--- config.mk ---
export PLATFORM = ihp-sg13g2
export DESIGN_NAME = count_req_queue
export DESIGN_NICKNAME = d
export VERILOG_FILES = /design/src/rtl/count_req_queue_pkg.sv /design/src/rtl/sync_fifo_1b.sv /design/src/rtl/count_req_queue.sv
export SDC_FILE = /design/constraint.sdc
export NUM_CORES = 1
export LEC_CHECK = 0
export ABC_AREA = 1
export ABC_CLOCK_PERIOD_IN_PS = 1200
export BUFFER_PORTS_ARGS = -buffer_cell sg13g2_buf_2
export CORE_MARGIN = 17
export CORE_UTILIZATION = 45
export CTS_CLUSTER_DIAMETER = 150
export CTS_CLUSTER_SIZE = 8
export DETAILED_ROUTE_END_ITERATION = 7
export GPL_TIMING_DRIVEN = 0
export HOLD_SLACK_MARGIN = 0.05
export PLACE_DENSITY = 0.68
export SLEW_MARGIN = 20
export SYNTH_ARGS = -nofsm -noshare
export SYNTH_HDL_FRONTEND = slang
export SYNTH_HIERARCHICAL = 1
export SYNTH_SLANG_ARGS = --single-unit
--- constraint.sdc ---
create_clock -name Clk -period 1.2 [get_ports Clk]
set_clock_uncertainty 0.1 [all_clocks]
set_input_delay 0.3 -clock Clk [delete_from_list [all_inputs] [get_ports Clk]]
set_output_delay 0.3 -clock Clk [all_outputs]
set_load 0.01 [all_outputs]
--- src/rtl/count_req_queue_pkg.sv ---
// count_req_queue_pkg: shared constants, issue-FSM state type and sizing helper
// for the count request queue.
package count_req_queue_pkg;

    // Counter register selects carried by each request.
    localparam logic SLT_REG0 = 1'b0;
    localparam logic SLT_REG1 = 1'b1;

    // Issue FSM: IDLE may issue a pulse, GAP enforces idle cycles after one.
    typedef enum logic {
        S_IDLE = 1'b0,
        S_GAP  = 1'b1
    } issue_state_t;

    // Occupancy needs to represent 0..depth inclusive.
    function automatic int level_w(input int depth);
        return $clog2(depth) + 1;
    endfunction

endpackage

--- src/rtl/sync_fifo_1b.sv ---
// sync_fifo_1b: 1-bit-wide synchronous FIFO with registered occupancy.
// The caller guarantees push only when !full and pop only when !empty.
module sync_fifo_1b
    import count_req_queue_pkg::*;
#(
    parameter int DEPTH = 8
) (
    input  logic                      Clk,
    input  logic                      Reset,
    input  logic                      push,
    input  logic                      push_data,
    input  logic                      pop,
    output logic                      pop_data,
    output logic [level_w(DEPTH)-1:0] level,
    output logic                      empty,
    output logic                      full
);

    localparam int PTR_W = $clog2(DEPTH);
    localparam int LVL_W = level_w(DEPTH);

    logic [DEPTH-1:0] mem;
    logic [PTR_W-1:0] wr_ptr;
    logic [PTR_W-1:0] rd_ptr;

    // Storage write; payload bits need no reset, the pointers qualify them.
    always_ff @(posedge Clk) begin
        if (push) begin
            mem[wr_ptr] <= push_data;
        end
    end

    // Pointers wrap naturally at DEPTH (power of two); level tracks push/pop.
    always_ff @(posedge Clk) begin
        if (Reset) begin
            wr_ptr <= '0;
            rd_ptr <= '0;
            level  <= '0;
        end else begin
            if (push) begin
                wr_ptr <= wr_ptr + 1'b1;
            end
            if (pop) begin
                rd_ptr <= rd_ptr + 1'b1;
            end
            case ({push, pop})
                2'b10:   level <= level + 1'b1;
                2'b01:   level <= level - 1'b1;
                default: level <= level;
            endcase
        end
    end

    assign pop_data = mem[rd_ptr];
    assign empty    = (level == '0);
    assign full     = (level == LVL_W'(DEPTH));

endmodule

--- src/rtl/count_req_queue.sv ---
// count_req_queue: buffers 1-bit count requests and replays them as
// single-cycle En/Slt pulses with at least GAP idle cycles between pulses.
// Optional macro COUNT_REQ_QUEUE_DROP_CNT_EN adds Drop_Cnt, a saturating
// count of requests offered while the queue was full.
module count_req_queue
    import count_req_queue_pkg::*;
#(
    parameter int DEPTH = 8,
    parameter int GAP   = 0
) (
    input  logic                      Clk,
    input  logic                      Reset,
    input  logic                      In_Valid,
    input  logic                      In_Slt,
    output logic                      In_Ready,
    input  logic                      Hold,
    output logic                      En,
    output logic                      Slt,
    output logic [level_w(DEPTH)-1:0] Level,
    output logic                      Empty,
    output logic                      Full
`ifdef COUNT_REQ_QUEUE_DROP_CNT_EN
    ,
    output logic [15:0]               Drop_Cnt
`endif
);

    localparam int CNT_W = (GAP > 1) ? $clog2(GAP + 1) : 1;

    issue_state_t     state;
    issue_state_t     state_nxt;
    logic [CNT_W-1:0] gap_cnt;
    logic [CNT_W-1:0] gap_cnt_nxt;
    logic             issue;
    logic             push;
    logic             head;

    // No full-bypass: a push is refused while full even if a pop coincides.
    assign In_Ready = !Full;
    assign push     = In_Valid && In_Ready;

    sync_fifo_1b #(
        .DEPTH(DEPTH)
    ) u_fifo (
        .Clk      (Clk),
        .Reset    (Reset),
        .push     (push),
        .push_data(In_Slt),
        .pop      (issue),
        .pop_data (head),
        .level    (Level),
        .empty    (Empty),
        .full     (Full)
    );

    // Issue decision: pop the head when idle, non-empty and not held; then
    // sit out GAP cycles, which Hold neither extends nor aborts.
    always_comb begin
        state_nxt   = state;
        gap_cnt_nxt = gap_cnt;
        issue       = 1'b0;
        case (state)
            S_IDLE: begin
                if (!Empty && !Hold) begin
                    issue = 1'b1;
                    if (GAP > 0) begin
                        state_nxt   = S_GAP;
                        gap_cnt_nxt = CNT_W'(GAP);
                    end
                end
            end
            S_GAP: begin
                if (gap_cnt <= CNT_W'(1)) begin
                    state_nxt   = S_IDLE;
                    gap_cnt_nxt = '0;
                end else begin
                    gap_cnt_nxt = gap_cnt - 1'b1;
                end
            end
            default: begin
                state_nxt   = S_IDLE;
                gap_cnt_nxt = '0;
            end
        endcase
    end

    // FSM state and gap counter registers.
    always_ff @(posedge Clk) begin
        if (Reset) begin
            state   <= S_IDLE;
            gap_cnt <= '0;
        end else begin
            state   <= state_nxt;
            gap_cnt <= gap_cnt_nxt;
        end
    end

    // Registered pulse to the counter; Slt keeps its last value between pulses.
    always_ff @(posedge Clk) begin
        if (Reset) begin
            En  <= 1'b0;
            Slt <= SLT_REG0;
        end else begin
            En <= issue;
            if (issue) begin
                Slt <= head;
            end
        end
    end

`ifdef COUNT_REQ_QUEUE_DROP_CNT_EN
    // Count refused offers, holding at all-ones rather than wrapping.
    always_ff @(posedge Clk) begin
        if (Reset) begin
            Drop_Cnt <= '0;
        end else if (In_Valid && Full && (Drop_Cnt != 16'hFFFF)) begin
            Drop_Cnt <= Drop_Cnt + 16'd1;
        end
    end
`endif

endmodule

Word level (Yosys, flattened, before mapping)
Index checks and enable logic that the tools add are counted.
{ "totals": {"wordCells": 31, "register_bits": 20, "output_inout_bits": 9} }
{ "classes": {"addsub": 4, "n_eq_ne": 3, "mux": 7, "reduce_logical": 8, "n_lt_le_gt_ge": 3} }
{ "op_table": {"columns": ["cell", "count"], "rows": [
  ["$bwmux W8", 1],
  ["$lt A3 B4 Y1 const B", 2],
  ["$pmux W4 S2", 1],
  ["$add A3 B1 Y3 const B", 2],
  ["$add A4 B1 Y4 const B", 1],
  ["$eq A4 B4 Y1 const B", 1],
  ["$logic_not A4 Y1", 1],
  ["$sub A4 B1 Y4 const B", 1],
  ["$bmux W1 S3", 1],
  ["$demux W1 S3", 1],
  ["$ge A3 B1 Y1 const B", 1],
  ["$logic_and A1 B1 Y1", 3],
  ["$logic_not A1 Y1", 3],
  ["$mux W1", 3],
  ["$eq A2 B1 Y1 const B", 1],
  ["$eq A2 B2 Y1 const B", 1],
  ["$reduce_bool A2 Y1", 1]
]} }

Logic depth before layout (Yosys ltp)
Gate-level depths: netlist of run 1.
{ "logic_depth": {"word_depth": 6, "ltp_mapped": 13, "mapped_depth_nobuf": 13} }

By module
The synthesis of run 1 kept the hierarchy.
{ "by_module_without_submodules": {"columns": ["mod", "n_inst", "cells_per_inst", "area_per_inst_um2"], "rows": [
  ["sync_fifo_1b", 1, 124, 1779.9],
  ["count_req_queue", 1, 13, 190.5]
]} }

Worst setup path before layout of run 1
No wires, ideal clock.
{ "synth_timing": {"path_kind": "register -> register", "startpoint": "register u_fifo.level[1]", "endpoint": "register u_fifo.level[3]", "setup_slack_ns": -0.119, "period_less_slack_ns": 1.319, "n_path_buf": 0, "stages_incl_launch_ff": 13, "arrival_time_ns": 1.101, "setup_time_ns": 0.118, "cell_sequence": "dfrbpq_1 inv_8 nand3_1 nor2_1 nor2_2 nand2_2 nand2_2 a21oi_2 nor2b_1 nor2b_1 nand2_1 nand2_2 nor2b_2"} }
{ "synth_between": {"elab_chain_cells": 6, "word_cells_on_any_way": 13, "classes_between": "add/sub: 2; eq/ne: 3; mux: 2; reduce/logical: 6"} }
{ "synth_rtl": {"columns": ["element", "line", "rtl"], "rows": [
  ["start: declaration", "sync_fifo_1b.sv:14", "output logic [level_w(DEPTH)-1:0] level,"],
  ["start signal: assignment", "sync_fifo_1b.sv:47", "2'b10: level <= level + 1'b1;"],
  ["start signal: assignment", "sync_fifo_1b.sv:48", "2'b01: level <= level - 1'b1;"],
  ["start signal: assignment", "sync_fifo_1b.sv:49", "default: level <= level;"],
  ["$logic_not A4 Y1 (*)", "sync_fifo_1b.sv:55", "assign empty = (level == '0);"],
  ["named net Empty", "count_req_queue.sv:20", "output logic Empty,"],
  ["$logic_not A1 Y1 (*)", "count_req_queue.sv:64", "if (!Empty && !Hold) begin"],
  ["$logic_and A1 B1 Y1 (*)", "count_req_queue.sv:64", null],
  ["$mux W1 (*)", "count_req_queue.sv:64", null],
  ["named net issue", "count_req_queue.sv:34", "logic issue;"],
  ["$eq A2 B1 Y1 or $eq A2 B2 Y1 (tied branches)", "sync_fifo_1b.sv:46", "case ({push, pop})"],
  ["$pmux W4 S2 or $reduce_bool A2 Y1 (tied branches)", null, null]
]} }
The timed path passes the listed nets; every way through them passes the cells marked *.
A chain may end at the register's enable or synchronous reset.

Worst setup path after layout of run 1
{ "layout_timing": {"startpoint": "register u_fifo.level[2]", "endpoint": "register u_fifo.level[2]"} }
{ "layout_between": {"word_cells_on_any_way": 13, "classes_between": "add/sub: 2; eq/ne: 3; mux: 2; reduce/logical: 6"} }
{ "layout_lines": {"columns": ["element", "line", "rtl"], "rows": [
  ["$eq A4 B4 Y1 (*)", "sync_fifo_1b.sv:56", "assign full = (level == LVL_W'(DEPTH));"],
  ["$logic_not A1 Y1 (*)", "count_req_queue.sv:39", "assign In_Ready = !Full;"],
  ["$logic_and A1 B1 Y1 (*)", "count_req_queue.sv:40", "assign push = In_Valid && In_Ready;"],
  ["named net push", "count_req_queue.sv:35", "logic push;"],
  ["$eq A2 B1 Y1 or $eq A2 B2 Y1 (tied branches)", "sync_fifo_1b.sv:46", null],
  ["$pmux W4 S2 or $reduce_bool A2 Y1 (tied branches)", null, null]
]} }
Marked as above.

==> results.yml, run 1 <==
run_status:
  status: "finished with violations"
  violations: "negative setup slack"
setup_path:
  regToRegSetupSlack_ns: -0.12
  path_buf_inv: 3
  cp.required_ns: 1.19
  crit_end: "u_fifo/level[2]$_SDFFE_PP0P_"
  crit-reg2reg-launch: "u_fifo/level[2]$_SDFFE_PP0P_"
  cp.depth: 12
  crit_type: "reg2reg"
  cpPeakStageDelay_ns: 0.20
  rr_worst_depth: 12
  worstPathMaxFanout: 4
  cp_top_family: "simple AND/OR/NAND/NOR gates"
  worstSetupStartpointType: "flip-flop"
  path_cells: "inv_4 -> nand3_1 -> nor2_2 -> nor2b_2 -> inv_4 -> nand2_2 -> buf_1 -> o21ai_1 -> nor2b_1 -> nand2_1 -> nand2_1 -> nor2b_2"
  cpMaxStageDelayCell: "dfrbpq_2"
  reg2reg_to: "u_fifo/level[2]$_SDFFE_PP0P_"
  startpoint: "u_fifo/level[2]$_SDFFE_PP0P_"
  arrival_ns: 1.31
  crit_path_end_kind: "flip-flop"
cts:
  clkTransAtPathRegs_ns: 0.07
  cts-buffers-inserted: 5
  clockBufferDepth: 2
  clkLatencyLatePin_ns: 0.20
  clock_sinks: 20
  ctsHoldBuffers: 0
  root_buffer: "buf_2"
  h-tree-depth: 2
  cts_tree: "built"
routing:
  drc: 0
  drt_iter0_markers: 48
  via_count: 976
  drtPass1Iterations: 4
  routed_via_density: 4.93
  ant_nets: 0
  wl_per_cell_um: 16.8
  drt-total-wl_mm: 3.33
timing:
  drv_fanout: 0
  slew_violations: 0
  relSlewSlack: 0.935
  setup-violations-final: 9
  fin_ws_ns: -0.124
  worst_pin_slew_ns: 0.162
  hold_viol_final: 0
  final.period_utilization: 1.10
  rsz0062_at_grt: "true"
  timing.fmax_mhz: 755
  min_period_ns: 1.32
  fin_hold_ws_ns: 0.128
min_path:
  min_path_type: "in2reg"
logic_synthesis:
  yosysMostFrequentCell: "nand2_1"
  synth_area_mm2: 0.00197
  syn-instance-count: 137
  synth_top_area_share: 0.497
  synth_top_area_cell: "dfrbpq_1"
  synth_cell_types: 20
  synth_ff_type: "dfrbpq_1"
  avgSynthCellArea_um2: 14.4
  yosysSeqAreaShare: 0.497
  synth.area.top_cells: "dfrbpq_1 (50%), o21ai_1 (7.8%), nand2_1 (7.7%)"
  yosysWarningCount: 4
  yosys_register_bits: 20
  synth_top_cells_by_count: "nand2_1 (21), dfrbpq_1 (20), inv_1 (19)"
floorplan:
  tapCellCount: 0
  dieHeight_um: 100
  start_util: 0.466
  die_area_mm2: 0.0100
  core_mm2: 0.00423
  dieWidth_um: 100
  rows: 17
  ios: 14
cells_and_area:
  syn_to_final_growth_pct: 27.3
  nets: 202
  postLayoutCoreUtil: 0.594
  diodes: 0
  stdcell_count: 198
  drive_gt1_frac: 0.283
global_routing:
  use_metal2: 0.125
  grt_pass1_wl_mm: 5.08
  top_usage_layer: "Metal2"
  gr-usage-all-layers: 0.0482
  antenna_found_initial: 0
  grt_util_metal4: 0
  grt_start_max_net_pins: 8
  metal3_usage: 0.0739
  grt_pass1_vias: 901
  grt_overflow: 0
power:
  p_leak_nw: 116
  ir_worst_vdd_v: 0.00680
  p_per_area_mw_per_mm2: 770
placement:
  portBuffers: 13
  hpwl_mm: 2.25
  dp_slack_ns: -0.153
  dp.cells: 168
  place_congestion: 0.451
flow_run:
  maxCapViolCount: 0
## how the worst min path moves through the flow
stage                                  startpoint  cells past startpoint                       to
after floorplan           u_fifo/mem[0]$_DFFE_PP_                      2  u_fifo/mem[0]$_DFFE_PP_
after CTS                                    Hold                      2            En$_SDFF_PP0_
final                                        Hold                      2            En$_SDFF_PP0_
after global routing                         Hold                      2            En$_SDFF_PP0_
after global placement    u_fifo/mem[3]$_DFFE_PP_                      2  u_fifo/mem[3]$_DFFE_PP_
after detailed placement  u_fifo/mem[2]$_DFFE_PP_                      2  u_fifo/mem[2]$_DFFE_PP_
## registers in the layout (all words and copies together), names as in the netlist
name,flops
u_fifo/mem,8
u_fifo/wr_ptr,3
Slt,1
En,1
u_fifo/rd_ptr,3
u_fifo/level,4
## per-layer routing
metal   wire (µm)  vias up  part of all wire
Metal1          -      547                 -
Metal2       1980      424              0.59
Metal3       1330        5              0.40
Metal4         21        0            0.0063
Metal5          0        -                 0
## repair_timing
item,4_1_cts,5_1_grt
setup buffers,14,9
hold endpoints to repair,0,0
endpoints found under the setup margin,10,20
pin swaps,9,13
gates resized for setup,5,9
## layout by cell type, fill, tap and decap left out
master and instances:
tiehi 20, nor3_1 5, o21ai_1 17, nor2_2 11, nor3_2 1, inv_1 16, a21oi_1 3, nor2b_1 6
inv_8 1, a221oi_1 2, nand2_2 8, xnor2_1 1, buf_2 20, nand2_1 18, inv_2 4, nor2_1 5
nand3_1 8, a21oi_2 2, dfrbpq_1 17, nand2b_1 1, nor2b_2 3, buf_1 23, inv_4 3, dfrbpq_2 3
## cell type report
cell class,count,area [µm²]
sequential,20,985
fill,247,1720
timing repair buffer,35,281
clock buffer,8,67.1
multi-input combinational,91,864
tie,20,145
inverter,24,167
## per-stage QoR
stage	TNS, ns	power [mW]	cell area (µm²)
6_report	-0.555	1.93	2510
5_1_grt	-1.75	2.04	2510
4_1_cts	-0.521	1.90	2420
3_5_place_dp	-0.505	1.60	2240
3_3_place_gp	-0.396	1.58	2240
2_1_floorplan	-0.0815	1.47	2120
## power by group
group / switching [mW] / total, mW / internal, mW
Combinational: 0.294 / 0.529 / 0.235
Sequential: 0.0642 / 1.14 / 1.07
Clock: 0.154 / 0.265 / 0.111
Total: 0.512 / 1.93 / 1.42
## kinds of logic (layout without fill, tap and decap cells)
group,Yosys count,in the layout,share of synthesized area
flops,20,20,0.497
compound gates,24,24,0.119
buf+inv,24,67,0.0820
simple gates,66,66,0.287
other cells,2,20,0.00737
xor+xnor,1,1,0.00737
(Power assumes the default switching activity.)
==> run 2, diff against run 1 <==
- CORE_UTILIZATION: 45 -> 51
- PLACE_DENSITY: 0.68 -> 0.76
- SKIP_CTS_REPAIR_TIMING: default -> 1
==> results.yml, run 2 (synthesized netlist as in run 1, its figures left out) <==
power:
  ir_worst_vdd_v: 0.00368
  p_leak_nw: 70.9
  clkPwrFrac: 0.131
  power_mw: 1.98
  p_int_mw: 1.45
  p_comb_frac: 0.289
  swShare: 0.268
  power.switching_uw: 532
  p_seq_frac: 0.580
  p_per_area_mw_per_mm2: 788
cells_and_area:
  layout_common_cells: "tiehi (20), buf_2 (20), buf_1 (18), nand2_1 (17), o21ai_1 (17)"
  syn_to_final_growth_pct: 27.8
  postLayoutCoreUtil: 0.723
  diodes: 0
  n_fill_cell: 181
  final_cell_area_mm2: 0.00252
  largest_reg_flops: 8
  nets: 199
  top_regs: "u_fifo/mem: 8 flops, u_fifo/level: 4 flops"
  top_register: "u_fifo/mem"
  drive_gt1_frac: 0.308
  stdcell_count: 195
timing:
  min_period_ns: 1.33
  fin_hold_ws_ns: 0.143
  final.period_utilization: 1.11
  fin_tns_setup_ns: -0.765
  timing.fmax_mhz: 751
  fin_ws_ns: -0.132
  rsz0062_at_grt: "true"
  setup-violations-final: 12
  slew_violations: 0
  worst_pin_slew_ns: 0.178
  drv_fanout: 0
  relSlewSlack: 0.929
  hold_viol_final: 0
cts:
  root_buffer: "buf_2"
  clkLatencyLatePin_ns: 0.19
  clkTransAtPathRegs_ns: 0.06
  cts_tree: "built"
  clock_sinks: 20
  h-tree-depth: 2
  clockBufferDepth: 2
  cts-buffers-inserted: 5
setup_path:
  worstSetupStartpointType: "flip-flop"
  cp.required_ns: 1.18
  cpMaxStageDelayCell: "dfrbpq_2"
  path_buf_inv: 5
  path_cells: "inv_8 -> nand3_1 -> buf_4 -> nor2_2 -> nor2_2 -> nor2_2 -> buf_1 -> buf_1 -> buf_1 -> o21ai_1 -> nand2_1 -> nor2b_2"
  arrival_ns: 1.31
  worstPathMaxFanout: 4
  regToRegSetupSlack_ns: -0.13
  crit_type: "reg2reg"
  crit_path_end_kind: "flip-flop"
  cp_top_family: "simple AND/OR/NAND/NOR gates"
  reg2reg_to: "u_fifo/level[2]$_SDFFE_PP0P_"
  crit-reg2reg-launch: "u_fifo/level[1]$_SDFFE_PP0P_"
  rr_worst_depth: 12
  cpPeakStageDelay_ns: 0.22
routing:
  wl_per_cell_um: 19.2
  drt-total-wl_mm: 3.74
  via_count: 1013
  routed_via_density: 5.19
  metal4WireLength_um: 224
  drtPass1Iterations: 4
  ant_nets: 0
  drc: 0
  drt_iter0_markers: 102
  dr_wl_metal3_mm: 1.33
  metal2Wirelength_mm: 2.18
placement:
  dp_slack_ns: -0.140
  place_congestion: 0.466
  placed_area_mm2: 0.00224
  hpwl_mm: 2.61
  portBuffers: 13
  dp.cells: 168
min_path:
  min_to: "En$_SDFF_PP0_"
  min_from: "Hold"
  min_path_type: "in2reg"
  holdPathStages: 2
floorplan:
  dieHeight_um: 96.2
  tapCellCount: 0
  dieWidth_um: 96.2
  ios: 14
  rows: 15
  start_util: 0.566
  die_area_mm2: 0.00925
  core_mm2: 0.00348
global_routing:
  antenna_found_initial: 0
  gr-usage-all-layers: 0.0570
  grt_overflow: 0
  grt_start_max_net_pins: 8
  grt_pass1_vias: 899
  grt_pass1_wl_mm: 5.56
run_status:
  violations: "negative setup slack"
  status: "finished with violations"
flow_run:
  maxCapViolCount: 0
## run 2: area by class of cell
type,instances,area [µm²],share of cell area
Clock buffer,8,67.1,0.0267
Tie cell,20,145,0.0576
Inverter,24,171,0.0677
Multi-Input combinational cell,91,865,0.344
Sequential cell,20,987,0.392
Timing Repair Buffer,32,283,0.112
## run 2: power by group through the flow
stage | clock (mW) | combinational [mW] | sequential (mW)
floorplan | 0 | 0.314 | 1.16
global placement | 0 | 0.422 | 1.16
detailed placement | 0 | 0.446 | 1.17
CTS | 0.264 | 0.450 | 1.15
global route | 0.303 | 0.636 | 1.16
finish | 0.261 | 0.573 | 1.15
## run 2: how the worst max path moves through the flow
stage                                      start                            to  slack [ns]  depth (start not counted)
finish              u_fifo/level[1]$_SDFFE_PP0P_  u_fifo/level[2]$_SDFFE_PP0P_       -0.13                         12
global route        u_fifo/level[0]$_SDFFE_PP0P_  u_fifo/level[2]$_SDFFE_PP0P_       -0.24                         12
global placement    u_fifo/level[0]$_SDFFE_PP0P_  u_fifo/level[2]$_SDFFE_PP0P_       -0.10                         12
floorplan           u_fifo/level[0]$_SDFFE_PP0P_  u_fifo/level[3]$_SDFFE_PP0P_       -0.04                         12
detailed placement  u_fifo/level[0]$_SDFFE_PP0P_  u_fifo/level[3]$_SDFFE_PP0P_       -0.14                         12
CTS                 u_fifo/level[0]$_SDFFE_PP0P_  u_fifo/level[3]$_SDFFE_PP0P_       -0.16                         12
## run 2: per-layer routing
metal	global-route usage	up-vias	share of wire
Metal1	-	544	-
Metal5	0	-	0.00080
Metal4	0.00374	2	0.060
Metal3	0.0771	45	0.36
Metal2	0.159	422	0.58
## run 2: worst register-to-register path, stage delays in order, from the launching register on
cell and delay, ns:
dfrbpq_2 0.22, inv_8 0.03, nand3_1 0.09, buf_4 0.11
nor2_2 0.08, nor2_2 0.08, nor2_2 0.10, buf_1 0.09
buf_1 0.07, buf_1 0.07, o21ai_1 0.06, nand2_1 0.04
nor2b_2 0.09
==> run 3, diff against run 2 <==
- RECOVER_POWER: default -> 100
- SETUP_SLACK_MARGIN: default -> 0.15
==> results.yml, run 3 (synthesized netlist as in run 1, its figures left out) <==
timing:
  slew_violations: 0
  fin_tns_setup_ns: -0.340
  hold_viol_final: 0
  timing.fmax_mhz: 785
  rsz0062_at_grt: "true"
  min_period_ns: 1.27
  relSlewSlack: 0.940
  fin_ws_ns: -0.0746
  setup-violations-final: 8
  final.period_utilization: 1.06
  worst_pin_slew_ns: 0.151
  drv_fanout: 0
routing:
  metal4WireLength_um: 82
  drtPass1Iterations: 4
  routed_via_density: 5.11
  ant_nets: 0
  highest_layer: "Metal4"
  dr_wl_metal3_mm: 1.27
  via_count: 996
  metal2Wirelength_mm: 1.88
  drt-total-wl_mm: 3.22
  drc: 0
  wl_per_cell_um: 16.5
  drt_iter0_markers: 48
setup_path:
  path_cells: "inv_8 -> nand3_1 -> buf_4 -> nor2_2 -> buf_2 -> inv_2 -> buf_2"
  cpMaxStageDelayCell: "dfrbpq_2"
  regToRegSetupSlack_ns: -0.06
  arrival_ns: 0.87
  startpoint: "u_fifo/level[1]$_SDFFE_PP0P_"
  cp.required_ns: 0.80
  crit_end: "In_Ready"
  crit_path_frequent_cell: "buf_2"
  crit_path_end_kind: "output port"
  worstPathMaxFanout: 4
  crit-reg2reg-launch: "u_fifo/level[1]$_SDFFE_PP0P_"
  rr_worst_depth: 13
  reg2reg_to: "u_fifo/level[3]$_SDFFE_PP0P_"
  crit_type: "reg2out"
  cpPeakStageDelay_ns: 0.22
  worstSetupStartpointType: "flip-flop"
power:
  power.switching_uw: 507
  p_seq_frac: 0.589
  p_leak_nw: 72.6
  p_per_area_mw_per_mm2: 778
  power_mw: 1.94
  clkPwrFrac: 0.135
  swShare: 0.261
  p_comb_frac: 0.276
  ir_worst_vdd_v: 0.00761
  p_int_mw: 1.44
floorplan:
  ios: 14
  rows: 15
  dieWidth_um: 96.2
  die_area_mm2: 0.00925
  core_mm2: 0.00348
  start_util: 0.566
  tapCellCount: 0
  dieHeight_um: 96.2
cells_and_area:
  stdcell_count: 195
  syn_to_final_growth_pct: 26.8
  n_fill_cell: 174
  diodes: 0
  drive_gt1_frac: 0.308
  largest_reg_flops: 8
  multi_input_area_um2: 862
  seq_area_um2: 985
  top_register: "u_fifo/mem"
  postLayoutCoreUtil: 0.717
  layout_common_cells: "buf_2 (22), tiehi (20)"
  top_regs: "u_fifo/mem: 8 flops, u_fifo/level: 4 flops"
  layout_commonest_cell: "buf_2"
  nets: 199
cts:
  clock_sinks: 20
  cts_tree: "built"
  clkLatencyLatePin_ns: 0.20
  clkTransAtPathRegs_ns: 0.06
  clockBufferDepth: 2
  root_buffer: "buf_2"
  h-tree-depth: 2
  cts-buffers-inserted: 5
global_routing:
  grt_pass1_wl_mm: 5.09
  grt_start_max_net_pins: 8
  grt_pass1_vias: 860
  antenna_found_initial: 0
  grt_overflow: 0
  gr-usage-all-layers: 0.0517
placement:
  portBuffers: 13
  hpwl_mm: 2.34
  place_congestion: 0.471
  dp.cells: 168
run_status:
  violations: "negative setup slack"
  status: "finished with violations"
flow_run:
  maxCapViolCount: 0
min_path:
  min_path_type: "in2reg"
==> run 3: per-stage QoR <==
| step | cell area (µm²) | hold slack [ns] | setup WS [ns] |
|---|---|---|---|
| 6_report | 2500 | 0.123 | -0.0746 |
| 5_1_grt | 2500 | 0.0990 | -0.181 |
| 4_1_cts | 2310 | 0.122 | -0.159 |
| 3_5_place_dp | 2240 | 0.181 | -0.138 |
| 2_1_floorplan | 2120 | 0.168 | -0.0410 |
| 3_3_place_gp | 2240 | 0.179 | -0.102 |
==> run 3: power by group through the flow <==
stage	logic [mW]	clock network (mW)	registers, mW
CTS	0.442	0.268	1.15
global placement	0.424	0	1.16
global route	0.595	0.305	1.15
finish	0.537	0.262	1.14
detailed placement	0.440	0	1.16
floorplan	0.315	0	1.16
==> run 3: worst min-delay path by stage <==
stage                     cells past startpoint                      end  slack (ns)                    start
after floorplan                               2  u_fifo/mem[0]$_DFFE_PP_        0.17  u_fifo/mem[0]$_DFFE_PP_
after global placement                        2  u_fifo/mem[1]$_DFFE_PP_        0.18  u_fifo/mem[1]$_DFFE_PP_
after detailed placement                      2  u_fifo/mem[1]$_DFFE_PP_        0.18  u_fifo/mem[1]$_DFFE_PP_
after CTS                                     2            En$_SDFF_PP0_        0.12                     Hold
after global routing                          2            En$_SDFF_PP0_         0.1                     Hold
final                                         2            En$_SDFF_PP0_        0.12                     Hold
==> run 3: final cells by class <==
cell class | count | area share
repair buffers | 32 | 0.108
clock buffers | 8 | 0.0269
flip-flops and latches | 20 | 0.394
tie cells | 20 | 0.0581
inverters | 24 | 0.0675
multi-input cells | 91 | 0.345
==> run 3: critical path, delay by kind of cell, from the launching register on <==
kind,cells,cell delay (ns)
AND/OR/NAND/NOR,2,0.13
buffers and inverters,5,0.30
flip-flops,1,0.22
==> run 3: per-layer routing <==
| metal | vias up | track usage |
|---|---|---|
| Metal1 | 544 | - |
| Metal3 | 26 | 0.0752 |
| Metal5 | - | 0 |
| Metal4 | 0 | 0 |
| Metal2 | 426 | 0.140 |
